[src/rtl/mips_pkg.sv]
// Shared encodings for the multicycle MIPS control path: opcodes, FSM
// states, ALU-op codes (also used by the ALU control decoder) and mux selects.
package mips_pkg;

    localparam logic [5:0] OPC_RTYPE = 6'b000000;
    localparam logic [5:0] OPC_LW    = 6'b100011;
    localparam logic [5:0] OPC_SW    = 6'b101011;
    localparam logic [5:0] OPC_BEQ   = 6'b000100;
    localparam logic [5:0] OPC_J     = 6'b000010;

    typedef enum logic [3:0] {
        ST_FETCH   = 4'h0,
        ST_DECODE  = 4'h1,
        ST_MEMADR  = 4'h2,
        ST_MEMRD   = 4'h3,
        ST_MEMWB   = 4'h4,
        ST_MEMWR   = 4'h5,
        ST_EXEC    = 4'h6,
        ST_RTYPEWB = 4'h7,
        ST_BRANCH  = 4'h8,
        ST_JUMP    = 4'h9,
        ST_IDLE    = 4'hF
    } state_e;

    localparam logic [1:0] OP_LS    = 2'b00;
    localparam logic [1:0] OP_BQ    = 2'b01;
    localparam logic [1:0] OP_RTYPE = 2'b10;

    localparam logic [1:0] SRCB_RT     = 2'b00;
    localparam logic [1:0] SRCB_FOUR   = 2'b01;
    localparam logic [1:0] SRCB_IMM    = 2'b10;
    localparam logic [1:0] SRCB_IMM_SH = 2'b11;

    localparam logic [1:0] PCSRC_ALU    = 2'b00;
    localparam logic [1:0] PCSRC_ALUOUT = 2'b01;
    localparam logic [1:0] PCSRC_JUMP   = 2'b10;

endpackage

[src/rtl/mips_multicycle_control_if.sv]
// Control <-> datapath bundle: instruction opcode and memory handshake in,
// datapath enables and mux selects out.
interface mips_multicycle_control_if;

    logic [5:0] i_opcode;
    logic       i_memReady;
    logic       o_pcWrite;
    logic       o_pcWriteCond;
    logic       o_iorD;
    logic       o_memRead;
    logic       o_memWrite;
    logic       o_irWrite;
    logic       o_memToReg;
    logic       o_regDst;
    logic       o_regWrite;
    logic       o_aluSrcA;
    logic [1:0] o_aluSrcB;
    logic [1:0] o_aluOp;
    logic [1:0] o_pcSource;
    logic       o_illegal;
    logic [3:0] o_state;

    // Controller side
    modport master (
        input  i_opcode, i_memReady,
        output o_pcWrite, o_pcWriteCond, o_iorD, o_memRead, o_memWrite,
               o_irWrite, o_memToReg, o_regDst, o_regWrite, o_aluSrcA,
               o_aluSrcB, o_aluOp, o_pcSource, o_illegal, o_state
    );

    // Datapath side
    modport slave (
        output i_opcode, i_memReady,
        input  o_pcWrite, o_pcWriteCond, o_iorD, o_memRead, o_memWrite,
               o_irWrite, o_memToReg, o_regDst, o_regWrite, o_aluSrcA,
               o_aluSrcB, o_aluOp, o_pcSource, o_illegal, o_state
    );

endinterface

[src/rtl/mips_multicycle_control.sv]
// Main control FSM for the multicycle MIPS datapath (R-type, lw, sw, beq, j).
// Outputs decode from the state register; FETCH's PC/IR loads are gated by
// the memory-ready handshake so a stall never double-increments the PC.
module mips_multicycle_control
    import mips_pkg::*;
(
    input logic                         i_clk,
    input logic                         i_rst,
    mips_multicycle_control_if.master   bus
);

    state_e state_q;
    state_e state_d;

    // State register with synchronous reset to IDLE
    always_ff @(posedge i_clk) begin
        if (i_rst) begin
            state_q <= ST_IDLE;
        end else begin
            state_q <= state_d;
        end
    end

    // Next-state sequencing; opcode only consulted in DECODE and MEMADR
    always_comb begin
        state_d = state_q;
        case (state_q)
            ST_IDLE:    state_d = ST_FETCH;
            ST_FETCH:   state_d = bus.i_memReady ? ST_DECODE : ST_FETCH;
            ST_DECODE: begin
                case (bus.i_opcode)
                    OPC_LW, OPC_SW: state_d = ST_MEMADR;
                    OPC_RTYPE:      state_d = ST_EXEC;
                    OPC_BEQ:        state_d = ST_BRANCH;
                    OPC_J:          state_d = ST_JUMP;
                    default:        state_d = ST_FETCH;
                endcase
            end
            ST_MEMADR:  state_d = (bus.i_opcode == OPC_SW) ? ST_MEMWR : ST_MEMRD;
            ST_MEMRD:   state_d = bus.i_memReady ? ST_MEMWB : ST_MEMRD;
            ST_MEMWR:   state_d = bus.i_memReady ? ST_FETCH : ST_MEMWR;
            ST_MEMWB:   state_d = ST_FETCH;
            ST_EXEC:    state_d = ST_RTYPEWB;
            ST_RTYPEWB: state_d = ST_FETCH;
            ST_BRANCH:  state_d = ST_FETCH;
            ST_JUMP:    state_d = ST_FETCH;
            default:    state_d = ST_IDLE;
        endcase
    end

    // Output decode; every control defaults low
    always_comb begin
        bus.o_pcWrite     = 1'b0;
        bus.o_pcWriteCond = 1'b0;
        bus.o_iorD        = 1'b0;
        bus.o_memRead     = 1'b0;
        bus.o_memWrite    = 1'b0;
        bus.o_irWrite     = 1'b0;
        bus.o_memToReg    = 1'b0;
        bus.o_regDst      = 1'b0;
        bus.o_regWrite    = 1'b0;
        bus.o_aluSrcA     = 1'b0;
        bus.o_aluSrcB     = SRCB_RT;
        bus.o_aluOp       = OP_LS;
        bus.o_pcSource    = PCSRC_ALU;
        bus.o_illegal     = 1'b0;
        case (state_q)
            ST_FETCH: begin
                bus.o_memRead  = 1'b1;
                bus.o_aluSrcB  = SRCB_FOUR;
                bus.o_aluOp    = OP_LS;
                bus.o_pcSource = PCSRC_ALU;
                bus.o_pcWrite  = bus.i_memReady;
                bus.o_irWrite  = bus.i_memReady;
            end
            ST_DECODE: begin
                bus.o_aluSrcB = SRCB_IMM_SH;
                bus.o_aluOp   = OP_LS;
                case (bus.i_opcode)
                    OPC_LW, OPC_SW, OPC_RTYPE, OPC_BEQ, OPC_J: bus.o_illegal = 1'b0;
                    default:                                   bus.o_illegal = 1'b1;
                endcase
            end
            ST_MEMADR: begin
                bus.o_aluSrcA = 1'b1;
                bus.o_aluSrcB = SRCB_IMM;
                bus.o_aluOp   = OP_LS;
            end
            ST_MEMRD: begin
                bus.o_memRead = 1'b1;
                bus.o_iorD    = 1'b1;
            end
            ST_MEMWB: begin
                bus.o_regWrite = 1'b1;
                bus.o_memToReg = 1'b1;
                bus.o_regDst   = 1'b0;
            end
            ST_MEMWR: begin
                bus.o_memWrite = 1'b1;
                bus.o_iorD     = 1'b1;
            end
            ST_EXEC: begin
                bus.o_aluSrcA = 1'b1;
                bus.o_aluSrcB = SRCB_RT;
                bus.o_aluOp   = OP_RTYPE;
            end
            ST_RTYPEWB: begin
                bus.o_regWrite = 1'b1;
                bus.o_regDst   = 1'b1;
            end
            ST_BRANCH: begin
                bus.o_aluSrcA     = 1'b1;
                bus.o_aluOp       = OP_BQ;
                bus.o_pcWriteCond = 1'b1;
                bus.o_pcSource    = PCSRC_ALUOUT;
            end
            ST_JUMP: begin
                bus.o_pcWrite  = 1'b1;
                bus.o_pcSource = PCSRC_JUMP;
            end
            default: ;
        endcase
    end

    assign bus.o_state = state_q;

endmodule

[src/flat_wrapper.sv]
// flat-port wrapper written by rule: the top's interface ports become plain ports
module mips_multicycle_control_flat import mips_pkg::*;
  (i_clk, i_rst, bus_i_opcode, bus_i_memReady, bus_o_pcWrite, bus_o_pcWriteCond, bus_o_iorD, bus_o_memRead, bus_o_memWrite, bus_o_irWrite, bus_o_memToReg, bus_o_regDst, bus_o_regWrite, bus_o_aluSrcA, bus_o_aluSrcB, bus_o_aluOp, bus_o_pcSource, bus_o_illegal, bus_o_state);
  mips_multicycle_control_if bus_i ();
  input logic i_clk;
  input logic i_rst;
  input wire logic [$bits(bus_i.i_opcode)-1:0] bus_i_opcode;
  input wire logic [$bits(bus_i.i_memReady)-1:0] bus_i_memReady;
  output wire logic [$bits(bus_i.o_pcWrite)-1:0] bus_o_pcWrite;
  output wire logic [$bits(bus_i.o_pcWriteCond)-1:0] bus_o_pcWriteCond;
  output wire logic [$bits(bus_i.o_iorD)-1:0] bus_o_iorD;
  output wire logic [$bits(bus_i.o_memRead)-1:0] bus_o_memRead;
  output wire logic [$bits(bus_i.o_memWrite)-1:0] bus_o_memWrite;
  output wire logic [$bits(bus_i.o_irWrite)-1:0] bus_o_irWrite;
  output wire logic [$bits(bus_i.o_memToReg)-1:0] bus_o_memToReg;
  output wire logic [$bits(bus_i.o_regDst)-1:0] bus_o_regDst;
  output wire logic [$bits(bus_i.o_regWrite)-1:0] bus_o_regWrite;
  output wire logic [$bits(bus_i.o_aluSrcA)-1:0] bus_o_aluSrcA;
  output wire logic [$bits(bus_i.o_aluSrcB)-1:0] bus_o_aluSrcB;
  output wire logic [$bits(bus_i.o_aluOp)-1:0] bus_o_aluOp;
  output wire logic [$bits(bus_i.o_pcSource)-1:0] bus_o_pcSource;
  output wire logic [$bits(bus_i.o_illegal)-1:0] bus_o_illegal;
  output wire logic [$bits(bus_i.o_state)-1:0] bus_o_state;
  assign bus_i.i_opcode = bus_i_opcode;
  assign bus_i.i_memReady = bus_i_memReady;
  assign bus_o_pcWrite = bus_i.o_pcWrite;
  assign bus_o_pcWriteCond = bus_i.o_pcWriteCond;
  assign bus_o_iorD = bus_i.o_iorD;
  assign bus_o_memRead = bus_i.o_memRead;
  assign bus_o_memWrite = bus_i.o_memWrite;
  assign bus_o_irWrite = bus_i.o_irWrite;
  assign bus_o_memToReg = bus_i.o_memToReg;
  assign bus_o_regDst = bus_i.o_regDst;
  assign bus_o_regWrite = bus_i.o_regWrite;
  assign bus_o_aluSrcA = bus_i.o_aluSrcA;
  assign bus_o_aluSrcB = bus_i.o_aluSrcB;
  assign bus_o_aluOp = bus_i.o_aluOp;
  assign bus_o_pcSource = bus_i.o_pcSource;
  assign bus_o_illegal = bus_i.o_illegal;
  assign bus_o_state = bus_i.o_state;
  mips_multicycle_control u_core (.i_clk(i_clk), .i_rst(i_rst), .bus(bus_i));
endmodule
[config.mk]
export PLATFORM = asap7
export DESIGN_NAME = mips_multicycle_control_flat
export DESIGN_NICKNAME = d
export VERILOG_FILES = /design/src/rtl/mips_pkg.sv /design/src/rtl/mips_multicycle_control_if.sv /design/src/rtl/mips_multicycle_control.sv /design/src/flat_wrapper.sv
export SDC_FILE = /design/constraint.sdc
export NUM_CORES = 1
export LEC_CHECK = 0
export BUFFER_PORTS_ARGS = -buffer_cell BUFx2_ASAP7_75t_R
export CORE_MARGIN = 1
export CORE_UTILIZATION = 47
export CORNER = BC
export DETAILED_ROUTE_END_ITERATION = 16
export PLACE_DENSITY_LB_ADDON = 0.25
export SLEW_MARGIN = 20
export SYNTH_ARGS = -nofsm -noshare
export SYNTH_HDL_FRONTEND = slang
export SYNTH_SLANG_ARGS = --single-unit
[constraint.sdc]
# times in ps, capacitances in fF
create_clock -name i_clk -period 240 [get_ports i_clk]
set_clock_uncertainty 20 [all_clocks]
set_input_delay 60 -clock i_clk [delete_from_list [all_inputs] [get_ports i_clk]]
set_output_delay 60 -clock i_clk [all_outputs]
set_load 0.5 [all_outputs]
==> results.txt, run 1 <==
- Detailed placer's ending HPWL: approximately 170 µm
* Fin area: about 12 µm²
* Worst-path fanout max: 7
- Warning count from the yosys run: 1
- STA classifies the critical path startpoint as a register.
- Buffers inserted during clock tree synthesis total 3.
* Worst path slowest cell: DFFHQNx2_ASAP7_75t_R
- Maximum clock insertion buffer count: 2
- In the final layout, the share of cells above drive strength 1 is 0.527.
- Vert. Die Dim: 6.18 µm
- Worst R2R End: u_core.bus.o_state[2]$_SDFF_PP1_
- Dividing the detail-routed via count by the number of cells gives around 6.
* Status: completed
- The number of buffers and inverters on the critical path is 2.
* Count of hold-fix buffers inserted at cts: 0
- Post-layout net count: 121
- Dividing the final minimum period by the clock period gives 0.994.
- Post-detailed-route count of antenna-violating nets: 0
* Setup repair after global routing missed its margin: yes
- The die covers 38.2 µm².
* Number of non-filler instances in the completed layout: 140
* Launch instance of the worst register-to-register path: u_core.bus.o_state[3]$_SDFF_PP1_
- The first global-routing pass estimated 347 µm of wire.
- Timing would allow up to about 4.2 GHz.
- Number of global-route vias before repair: 896
- Hold Startpoint: i_rst
* Hold endpoint: u_core.bus.o_state[3]$_SDFF_PP1_
* Worst Max-Slew Pin Slew: approximately 37 ps
- Flop and latch count out of synthesis: 4
- The total overflow left after global routing is 0.
- The cell that appears most often on the critical path is AND3x1_ASAP7_75t_R.
- CP endpoint kind: output pin
* CP peak stage delay: 53 ps
- For this configuration, the core starts out at a cell density of 0.494.
* Fillers: 96
- Clock tree synthesis selected as its root buffer the cell BUFx2_ASAP7_75t_R.
* Worst Path Required: 160 ps
- Synthesized net count: 85
* WHS: 35.4 ps
- In this run the cell area measured after placement is 11.2 µm².
- Area of the mapped netlist: 8.21 µm²
- The routed design has 209 µm of wire.
- The worst register-to-register path has a depth of 6.
- Signal arrival time at the worst endpoint: 159 ps
- Including well taps, the total number of placed cells is 136.
- Time the final worst path needs with I/O delays and setup: 239 ps
- Seq/Total Area, Yosys: 0.142
* Diode count: 0
- The path class of the tightest hold or removal check is primary input to register.
- Entering global routing, the biggest net connects 10 pins.
- After synthesis, the netlist uses 27 different library cells.
* Max-slew violation count: 0
- Along the worst hold path, the cell count comes to 2.
- The die is 6.18 µm wide.
* Multi-input gate area in the final layout: approximately 6 µm²
* DR pass1 iterations: 3
- Dividing the detail-routed wire length by the instance count gives 1.49 µm.
* Largest register FFs: 4
- Total number of vias: a little under 900
- Reg2Reg Setup Slack: 48 ps
- After the first detailed-routing iteration, the DRC count stood at 19.
- In this run the number of H-tree levels came out at 1.
- Measured against its own limit, the worst slew margin works out to 0.884.
- WS Path Type: register to output pin
- Dividing the synthesized area by the synthesized cell count gives about 0.11 µm².
- The number of hold violations in the final report is 0.
* Series of cell instances along the critical path: BUFx6f > AND3x1 > AO21x1 > AND3x1 > BUFx3
- Setup violations remaining at the end of the flow were counted as 0.
- Buffers added on ports: 29
- The clock net in this run drives a total of 4 sinks.
- Area added between synthesis and finish: 41.9%
- Number of instances in the synthesized netlist: 76
- Clock tree from TritonCTS: done
* Global placer's final weighted congestion: 0.519
- Total GRT Usage: 0.0747
- For this run, the share of the core covered by cells in the final layout is 0.701.
* Storage cell area: 1.18 µm²
* Total number of placement rows: 15
* Worst supply voltage drop on vdd: 9.61 mV
* Static power due to leakage: 7.67 nW
- The tool flagged a number of max-cap violations equal to 0.
- Clock latency on the worst-skew pair, taken at its later pin, is roughly 26 ps.
- For this design the top-level I/O count stands at 30.
- Power per cell area: 31800 nW/µm²
- The total area inside the core boundary comes to 16.6 µm².
- Drt drc: 0
- Broken down by cell family, the worst path's largest delay share belongs to flip-flops.
- Register clock-pin slew on the reported worst setup and hold paths: about 7 ps
-- routing by layer --
metal	routed length, µm	up-vias	track usage
M2	72	444	0.148
M6	0	0	0
M4	19	20	0.0211
M7	0	-	0
M1	-	343	-
M5	18	0	0.0576
M3	98	58	0.142
-- synth_stat cells --
cell type             instances  area share
NOR2x1_ASAP7_75t_R            4       0.043
AND3x2_ASAP7_75t_R            1       0.012
XNOR2x2_ASAP7_75t_R           1       0.020
BUFx3_ASAP7_75t_R             1       0.011
INVx3_ASAP7_75t_R             2       0.018
AO221x1_ASAP7_75t_R           1       0.018
NAND2x1_ASAP7_75t_R           3       0.032
NOR3x1_ASAP7_75t_R            2       0.039
DFFHQNx1_ASAP7_75t_R          4        0.14
INVx2_ASAP7_75t_R             1      0.0071
XOR2x2_ASAP7_75t_R            1       0.020
OR3x1_ASAP7_75t_R             4       0.043
AND3x1_ASAP7_75t_R           18        0.19
NAND3x1_ASAP7_75t_R           1       0.020
OR4x1_ASAP7_75t_R             2       0.025
OA211x2_ASAP7_75t_R           3       0.043
OAI22x1_ASAP7_75t_R           1       0.018
BUFx4f_ASAP7_75t_R            1       0.014
AND4x1_ASAP7_75t_R            4       0.050
OR2x2_ASAP7_75t_R             3       0.032
AND2x2_ASAP7_75t_R            3       0.032
BUFx6f_ASAP7_75t_R            2       0.036
BUFx2_ASAP7_75t_R             4       0.036
INVx1_ASAP7_75t_R             1      0.0053
OAI21x1_ASAP7_75t_R           2       0.028
AND5x1_ASAP7_75t_R            1       0.014
AO21x1_ASAP7_75t_R            5       0.053
-- cells by family (layout without fill, tap and decap cells) --
family                 count (synthesis)  after routing  share of synthesized area
AO/OA/AOI/OAI                         12             12                      0.160
buffers and inverters                 12             46                      0.126
XOR/XNOR                               2              2                     0.0391
flip-flops                             4              4                      0.142
AND/OR/NAND/NOR                       46             46                      0.533
-- per-stage QoR --
stage	setup slack [ps]	power [W]	setup TNS [ps]
after floorplan	36.0	0.000266	0
after global placement	10.4	0.000329	0
after detailed placement	9.47	0.000332	0
after CTS	-0.102	0.000362	-0.200
after global routing	-1.80	0.000386	-1.80
final	1.38	0.000371	0
-- worst reg2reg max path, stage delays in order, from the launching register on --
cell	delay, ps
DFFHQNx2_ASAP7_75t_R	53
BUFx6f_ASAP7_75t_R	20
BUFx3_ASAP7_75t_R	15
OA211x2_ASAP7_75t_R	21
NOR3x1_ASAP7_75t_R	11
OR3x1_ASAP7_75t_R	25
OR4x1_ASAP7_75t_R	24
-- how the worst max path moves through the flow --
stage                                                 from             to  slack (ps)  cells after the start
after floorplan           u_core.bus.o_state[0]$_SDFF_PP1_  bus_o_pcWrite          36                      4
final                     u_core.bus.o_state[3]$_SDFF_PP1_  bus_o_pcWrite           1                      5
after CTS                 u_core.bus.o_state[3]$_SDFF_PP1_  bus_o_pcWrite        -0.1                      5
after global placement                     bus_i_opcode[1]  bus_o_illegal          10                      5
after detailed placement                   bus_i_opcode[1]  bus_o_illegal           9                      5
after global routing      u_core.bus.o_state[3]$_SDFF_PP1_  bus_o_pcWrite          -2                      5
-- placed cells by master (no fill, tap or decap) --
| master | synthesis | routed |
|---|---|---|
| OR4x1_ASAP7_75t_R | 2 | 2 |
| AND2x4_ASAP7_75t_R | 0 | 1 |
| OAI21x1_ASAP7_75t_R | 2 | 2 |
| BUFx6f_ASAP7_75t_R | 2 | 1 |
| AND2x2_ASAP7_75t_R | 3 | 2 |
| NOR2x1_ASAP7_75t_R | 4 | 4 |
| DFFHQNx2_ASAP7_75t_R | 0 | 1 |
| AND5x1_ASAP7_75t_R | 1 | 1 |
| OAI22x1_ASAP7_75t_R | 1 | 1 |
| XOR2x2_ASAP7_75t_R | 1 | 1 |
| BUFx3_ASAP7_75t_R | 1 | 10 |
| AO221x1_ASAP7_75t_R | 1 | 1 |
| OR3x1_ASAP7_75t_R | 4 | 4 |
| INVx3_ASAP7_75t_R | 2 | 2 |
| NAND2x1_ASAP7_75t_R | 3 | 3 |
| OR2x2_ASAP7_75t_R | 3 | 3 |
| AND3x1_ASAP7_75t_R | 18 | 18 |
| AND3x2_ASAP7_75t_R | 1 | 1 |
| AO21x1_ASAP7_75t_R | 5 | 5 |
| INVx1_ASAP7_75t_R | 1 | 1 |
| NAND3x1_ASAP7_75t_R | 1 | 1 |
| OA211x2_ASAP7_75t_R | 3 | 3 |
| BUFx2_ASAP7_75t_R | 4 | 31 |
| XNOR2x2_ASAP7_75t_R | 1 | 1 |
| NOR3x1_ASAP7_75t_R | 2 | 2 |
| DFFHQNx1_ASAP7_75t_R | 4 | 3 |
| INVx2_ASAP7_75t_R | 1 | 1 |
| AND4x1_ASAP7_75t_R | 4 | 4 |
-- report_power, final --
group          switching, W  internal (W)  total (W)
Clock             0.0000106     0.0000165  0.0000271
Sequential        0.0000205     0.0000491  0.0000696
Combinational      0.000131      0.000143   0.000274
-- layout make-up --
type | instances | area share
tap | 30 | 0.0751
timing repair buffer | 39 | 0.263
inverter | 4 | 0.0213
clock buffer | 3 | 0.0188
multi-input combinational | 60 | 0.521
sequential | 4 | 0.101
-- what timing repair did --
item,in CTS,in global routing
setup buffers,0,1
endpoints found under the setup margin,3,3
resized for setup,2,3
pin swaps,0,1
(Power assumes the default switching activity.)
==> inputs of run 2 (changes only) <==
CORE_UTILIZATION = 49   (was 47)
CTS_BUF_LIST = BUFx2_ASAP7_75t_R BUFx4_ASAP7_75t_R BUFx8_ASAP7_75t_R   (was unset)
SKIP_CTS_REPAIR_TIMING = 1   (was unset)
==> run 2 against run 1 <==
Against the previous run: final cell count down 1.4%; sequential cell count is the same; cell area decreased by 1.1%; worst setup slack gained 3.2 ps; largest cell class unchanged.
==> results.txt, run 2 (same netlist as run 1, synthesis figures left out) <==
- The flow ran to the end, and the final reports show no timing, DRC or antenna violations.
- The static leakage power was 7.59 nW (-0.96%).
- Worst R2R End: u_core.bus.o_state[2]$_SDFF_PP1_
* Share of layout cells above drive strength 1: 0.527 (unchanged)
- Number of failing setup endpoints in the final timing report: 0 (unchanged)
* Diode count: 0 (unchanged)
- The routed wire length on M4 came to 29 µm (+53%).
- Time the final worst path needs with I/O delays and setup: 235 ps (-3.19 ps)
* Total GRT Usage: 0.0764 (+0.00169)
- The number of DRC markers after the initial detailed-route iteration was 11 (-8).
* Clk root buf: BUFx2_ASAP7_75t_R
- Critical Path Source Type: register
- The total DRC errors in the routed layout is 0 (unchanged).
- The count of antenna-violating nets left after detailed routing was 0 (unchanged).
- The number of hold violations in the final report came to 0 (unchanged).
- Fin util: 0.752 (+0.0515)
* First-pass GRT wire length: 352 µm (+1.4%)
* M3 wire len: 104 µm (+6.1%)
- The normalized max-slew margin is 0.876 (-0.00805).
- The area taken by flip-flops and latches came to 1.18 µm² (unchanged).
* Period utilisation layout: 0.981 (-0.0133)
- The total congestion overflow was 0 (unchanged).
- Fillers: 100 (+4.2%)
* Number of violations of the max-capacitance limit: 0 (unchanged)
* Worst Path Required: 160 ps (about the same)
- The area growth from synthesis to layout is 40.3%.
- The number of H-tree levels came to 1 (unchanged).
- CTS Buf Count: 3 (unchanged)
- Number of global-route vias before repair: 873 (-2.6%)
- The I/O pin count came to 30 (unchanged).
- The first-pass iteration count of the detailed router came to 4 (+1).
- Total number of placement rows: 14 (-1)
- Largest register FFs: 4 (unchanged)
* Signal arrival time at the worst endpoint: 155 ps (-3 ps)
- Vias per std cell: 6.38 (+3.3%)
- The multi-input combinational cell area was 6.07 µm² (unchanged).
- The via count was 881 (+1.8%).
- The detailed-routing wirelength on M2 was 72 µm (unchanged).
- CP endpoint kind: output pin
- The internal reg-to-reg setup slack was 58 ps (+10 ps).
- Launch instance of the worst register-to-register path: u_core.bus.o_state[3]$_SDFF_PP1_
* Setup repair after global routing missed its margin: no
* WS Path Type: register to output pin
* Post-layout net count: 121 (unchanged)
- Type of the worst min-delay path: primary input to register
- TritonCTS built the clock tree.
* Commonest cells after routing, fill and taps aside: BUFx2_ASAP7_75t_R (32), AND3x1_ASAP7_75t_R (18), BUFx3_ASAP7_75t_R (10), AO21x1_ASAP7_75t_R (5)
* Worst-path fanout max: 11 (+4)
- Hold Path Depth: 2 (unchanged)
- The horizontal extent of the die came to 6.09 µm (-1.4%).
* WHS: 34.7 ps (-0.680 ps)
- For hold timing, the worst endpoint is u_core.bus.o_state[3]$_SDFF_PP1_.
- The detailed-route wire length per cell was 1.63 µm (+9.2%).
- Wirelength, routed: 225 µm (+7.7%)
- Area of the die: 37.1 µm² (-2.8%)
- The starting density of the core was 0.536 (+0.0423).
- The die boundary height came to 6.09 µm (-1.4%).
* Register clock-pin slew on the reported worst setup and hold paths: 7 ps (about the same)
* Core Box Area: 15.3 µm² (-7.9%)
* Largest net degree at the start of global routing: 12 (+2)
- The max-slew violation count is 0 (unchanged).
* Power per cell area: 32100 nW/µm² (+0.89%)
- The length in cells of the worst reg-to-reg path is 5 (-1).
* Maximum clock insertion buffer count: 2 (unchanged)
- The placed wire-length estimate came to 179 µm (+5.2%).
- The count of input and output buffers is 29 (unchanged).
- Peak Freq: 4.25 GHz (+1.4%)
* Worst supply voltage drop on vdd: 8.71 mV (-9.4%)
- The clock latency of the later-clocked register in the worst-skew pair came to 25 ps (about the same).
* Global placer's final weighted congestion: 0.523 (+0.85%)
* Worst Max-Slew Pin Slew: 39.6 ps (+2.58 ps)
- Most common cell after layout, fill and taps aside: BUFx2_ASAP7_75t_R
- Number of clock sinks: 4 (unchanged)
- Hold Startpoint: i_rst
[run 2: cell types whose count changed in the layout (fill, tap and decap cells not counted)]
cell,before,now
BUFx6f_ASAP7_75t_R,1,0
BUFx2_ASAP7_75t_R,31,32
[run 2: through the flow]
stage               total power [W]  area (µm²)  setup TNS, ps  setup slack [ps]  cells
finish                     0.000370        11.5              0              4.57    138
global route               0.000383        11.5              0             0.435    138
CTS                        0.000361        11.4          -6.50             -4.37    137
detailed placement         0.000333        11.1              0              9.93    134
global placement           0.000329        11.1              0              10.5    134
floorplan                  0.000266        8.21              0              36.0     76
[run 2: worst max path at each step]
stage | to | from | depth (start not counted) | slack [ps]
global placement | bus_o_illegal | bus_i_opcode[1] | 5 | 10
CTS | bus_o_illegal | u_core.bus.o_state[3]$_SDFF_PP1_ | 4 | -4
finish | bus_o_aluSrcA | u_core.bus.o_state[1]$_SDFF_PP1_ | 5 | 5
floorplan | bus_o_pcWrite | u_core.bus.o_state[0]$_SDFF_PP1_ | 4 | 36
detailed placement | bus_o_illegal | bus_i_opcode[1] | 5 | 10
global route | bus_o_illegal | u_core.bus.o_state[3]$_SDFF_PP1_ | 4 | 0.4
[run 2: where the power goes]
group / switching (W) / internal, W
Combinational: 0.000136 / 0.000140
Sequential: 0.0000180 / 0.0000492
Clock: 0.0000103 / 0.0000164
Total: 0.000164 / 0.000205
[run 2: layout make-up]
cell class,instances,share of cell area
multi-input combinational,60,0.527
sequential,4,0.103
inverter,4,0.0215
tap,28,0.0709
clock buffer,3,0.0190
timing repair buffer,39,0.259
[run 2: routing by layer]
metal  track usage  up-vias  part of all wire
M7               0        -                 0
M3           0.147       76              0.46
M5          0.0534        0             0.080
M4          0.0272       25              0.13
M2           0.149      437              0.32
M6               0        0                 0
M1               -      343                 -
[run 2: critical path: stages (launching register included)]
cell	delay, ps
DFFHQNx1_ASAP7_75t_R	45
BUFx3_ASAP7_75t_R	25
AND3x1_ASAP7_75t_R	20
AO21x1_ASAP7_75t_R	12
AND2x2_ASAP7_75t_R	14
BUFx2_ASAP7_75t_R	12
==> inputs of run 3 (changes only) <==
PLACE_DENSITY = 0.84   (was unset)
PLACE_DENSITY_LB_ADDON = unset   (was 0.25)
==> run 3 against run 2 <==
Against the previous run: combinational power down 2%; routed wire length is 12% lower; power shrank 1.7%; cell area decreased by 0.51%; highest routed layer unchanged.
==> results.txt, run 3 (same netlist as run 1, synthesis figures left out) <==
- The overall global routing resource usage came to 0.0683 (-0.00808).
- The delay contributed by the slowest stage of the critical path came to 39 ps (-6 ps).
- The final RePlAce weighted congestion is 0.515 (-1.5%).
- Fillers: 104 (+4.0%)
- The top fanout value on the critical path is 8 (-3).
- The final critical delay including setup and external delays came to 235 ps (-0.326 ps).
- The total DRC errors in the routed layout is 0 (unchanged).
* First-pass GRT wire length: 326 µm (-7.4%)
- Diode count: 0 (unchanged)
- Type of the worst min-delay path: primary input to register
* Worst supply voltage drop on vdd: 7.35 mV (-16%)
- Post-detailed-route count of antenna-violating nets: 0 (unchanged)
- Detailed placer's ending HPWL: 163 µm (-9.0%)
* H-tree level count: 1 (unchanged)
- The routed wire length on M4 came to 25 µm (-14%).
- Clock tree from TritonCTS: done
- The largest net degree at the start of global routing came to 13 (+1).
- Total number of vias: 836 (-5.1%)
- The first-pass iteration count of the detailed router is 3 (-1).
* Core Box Area: 15.3 µm² (unchanged)
- The length in cells of the worst reg-to-reg path came to 5 (unchanged).
- The total routed wirelength was 199 µm (-12%).
- The summed area of non-filler cells in the final layout is 11.5 µm² (-0.51%).
- The share of cells above drive strength 1 is 0.527 (unchanged).
- Overflow after GRT: 0 (unchanged)
* Number of failing setup endpoints in the final timing report: 0 (unchanged)
- Worst Path Required: 160 ps (about the same)
- Number of non-filler instances in the completed layout: 138 (unchanged)
- The static leakage power came to 7.49 nW (-1.4%).
- Commonest cells after routing, fill and taps aside: BUFx2_ASAP7_75t_R (32), AND3x1_ASAP7_75t_R (18), BUFx3_ASAP7_75t_R (10), AO21x1_ASAP7_75t_R (5)
* Max-slew violation count: 0 (unchanged)
* Number of violations of the max-capacitance limit: 0 (unchanged)
- The number of DRC markers after the initial detailed-route iteration is 40 (+29).
- The detailed-routed wire length on M3 is 107 µm (+2.9%).
- The CTS sink count was 4 (unchanged).
- The number of flip-flops under the largest register name came to 4 (unchanged).
- Crit path max-delay family: buffers and inverters
* Final setup slack of the worst path: 4.90 ps (+0.326 ps)
* WS Path Type: register to output pin
* Number of cells in the design after placement: 133 (-0.75%)
- The clock slew at the register clock pins of the worst setup and hold paths is 7 ps (about the same).
- Number of ports placed on the die boundary: 30 (unchanged)
- Power per cell area: 31700 nW/µm² (-1.2%)
- Maximum clock insertion buffer count: 2 (unchanged)
- STA classifies the critical path startpoint as a register.
* Signal arrival time at the worst endpoint: 155 ps (about the same)
- Setup repair after global routing missed its margin: no
- Signal routing reaches up to M5.
- Peak Freq: 4.25 GHz (+0.14%)
- The normalized max-slew margin is 0.885 (+0.00897).
- Chip Width: 6.09 µm (unchanged)
- Traced cell by cell, the critical path runs through BUFx3 > INVx3 > AND3x1 > AO21x1 > AND2x2 > BUFx2.
* Storage cell area: 1.18 µm² (unchanged)
- Period utilisation layout: 0.980 (-0.00136)
- CP endpoint kind: output pin
- M2 Wirelength: 59 µm (-18%)
* CTS Buf Count: 3 (unchanged)
- The number of nets in the layout came to 121 (unchanged).
* Total number of placement rows: 14 (unchanged)
* Most common cell after layout, fill and taps aside: BUFx2_ASAP7_75t_R
* Initial Util: 0.536 (unchanged)
* Later-pin clock latency in the skew report: 25 ps (about the same)
- Multi-input gate area in the final layout: 6.01 µm² (-0.96%)
* Clk root buf: BUFx2_ASAP7_75t_R
- The count of input and output buffers came to 29 (unchanged).
- Number of cells on the critical path: 6 (+1)
- Worst Max-Slew Pin Slew: 36.8 ps (-2.87 ps)
- The number of hold violations in the final report came to 0 (unchanged).
- Vert. Die Dim: 6.09 µm (unchanged)
* Area added between synthesis and finish: 39.6%
- Average wire per cell in the routed design: 1.44 µm (-12%)
- The die area is 37.1 µm² (unchanged).
* Placement-stage cell area: 11.1 µm² (-0.79%)
* Setup Slack @ Placement: 9.20 ps (-0.732 ps)
- Worst path slowest cell: DFFHQNx1_ASAP7_75t_R
- The worst hold path cell count was 2 (unchanged).
* Status: completed
- Crit path buffers/inverters: 3 (+1)
- The vias per cell is 6.06 (-5.1%).
- The number of global-route vias before repair was 820 (-6.1%).
* Fin util: 0.749 (-0.00381)
[run 3: cell types whose count changed in the layout (fill, tap and decap cells not counted)]
cell                previous run  this run
AND2x2_ASAP7_75t_R             2         3
AND2x4_ASAP7_75t_R             1         0
[run 3: layout make-up]
| cell class | instances | area share |
|---|---|---|
| Timing Repair Buffer | 39 | 0.261 |
| Multi-Input combinational cell | 60 | 0.524 |
| Sequential cell | 4 | 0.103 |
| Clock buffer | 3 | 0.0191 |
| Tap cell | 28 | 0.0712 |
| Inverter | 4 | 0.0216 |
[run 3: worst paths after layout]
check | slack [ps] | startpoint | end
setup / recovery | 5 | u_core.bus.o_state[3]$_SDFF_PP1_ | bus_o_aluSrcA
hold / removal | 34 | i_rst | u_core.bus.o_state[3]$_SDFF_PP1_
setup reg to reg | 57 | u_core.bus.o_state[1]$_SDFF_PP1_ | u_core.bus.o_state[2]$_SDFF_PP1_
hold reg to reg | 44 | u_core.bus.o_state[3]$_SDFF_PP1_ | u_core.bus.o_state[0]$_SDFF_PP1_
[run 3: per-stage QoR]
stage	hold slack [ps]	setup TNS [ps]	total power [W]
finish	33.5	0	0.000363
global route	33.8	0	0.000376
CTS	33.2	-4.67	0.000354
detailed placement	44.8	0	0.000327
global placement	43.4	0	0.000323
floorplan	42.2	0	0.000266
[run 3: layer usage]
metal | GRT usage | vias to the layer above
M1 | - | 343
M2 | 0.128 | 426
M3 | 0.151 | 54
M4 | 0.0331 | 13
M5 | 0.0182 | 0
M6 | 0 | 0
M7 | 0 | -
[run 3: where the power goes]
group	switching, W	internal (W)
Sequential	0.0000177	0.0000492
Combinational	0.000132	0.000138
Clock	0.0000102	0.0000165
Total	0.000160	0.000204
[run 3: worst register-to-register path: cells and delay by family (launching register included)]
family / cells / stage delay [ps]
and+or+nand+nor: 3 / 60
DFF: 1 / 53
buffers and inverters: 1 / 23
AOI/OAI and AO/OA: 1 / 23
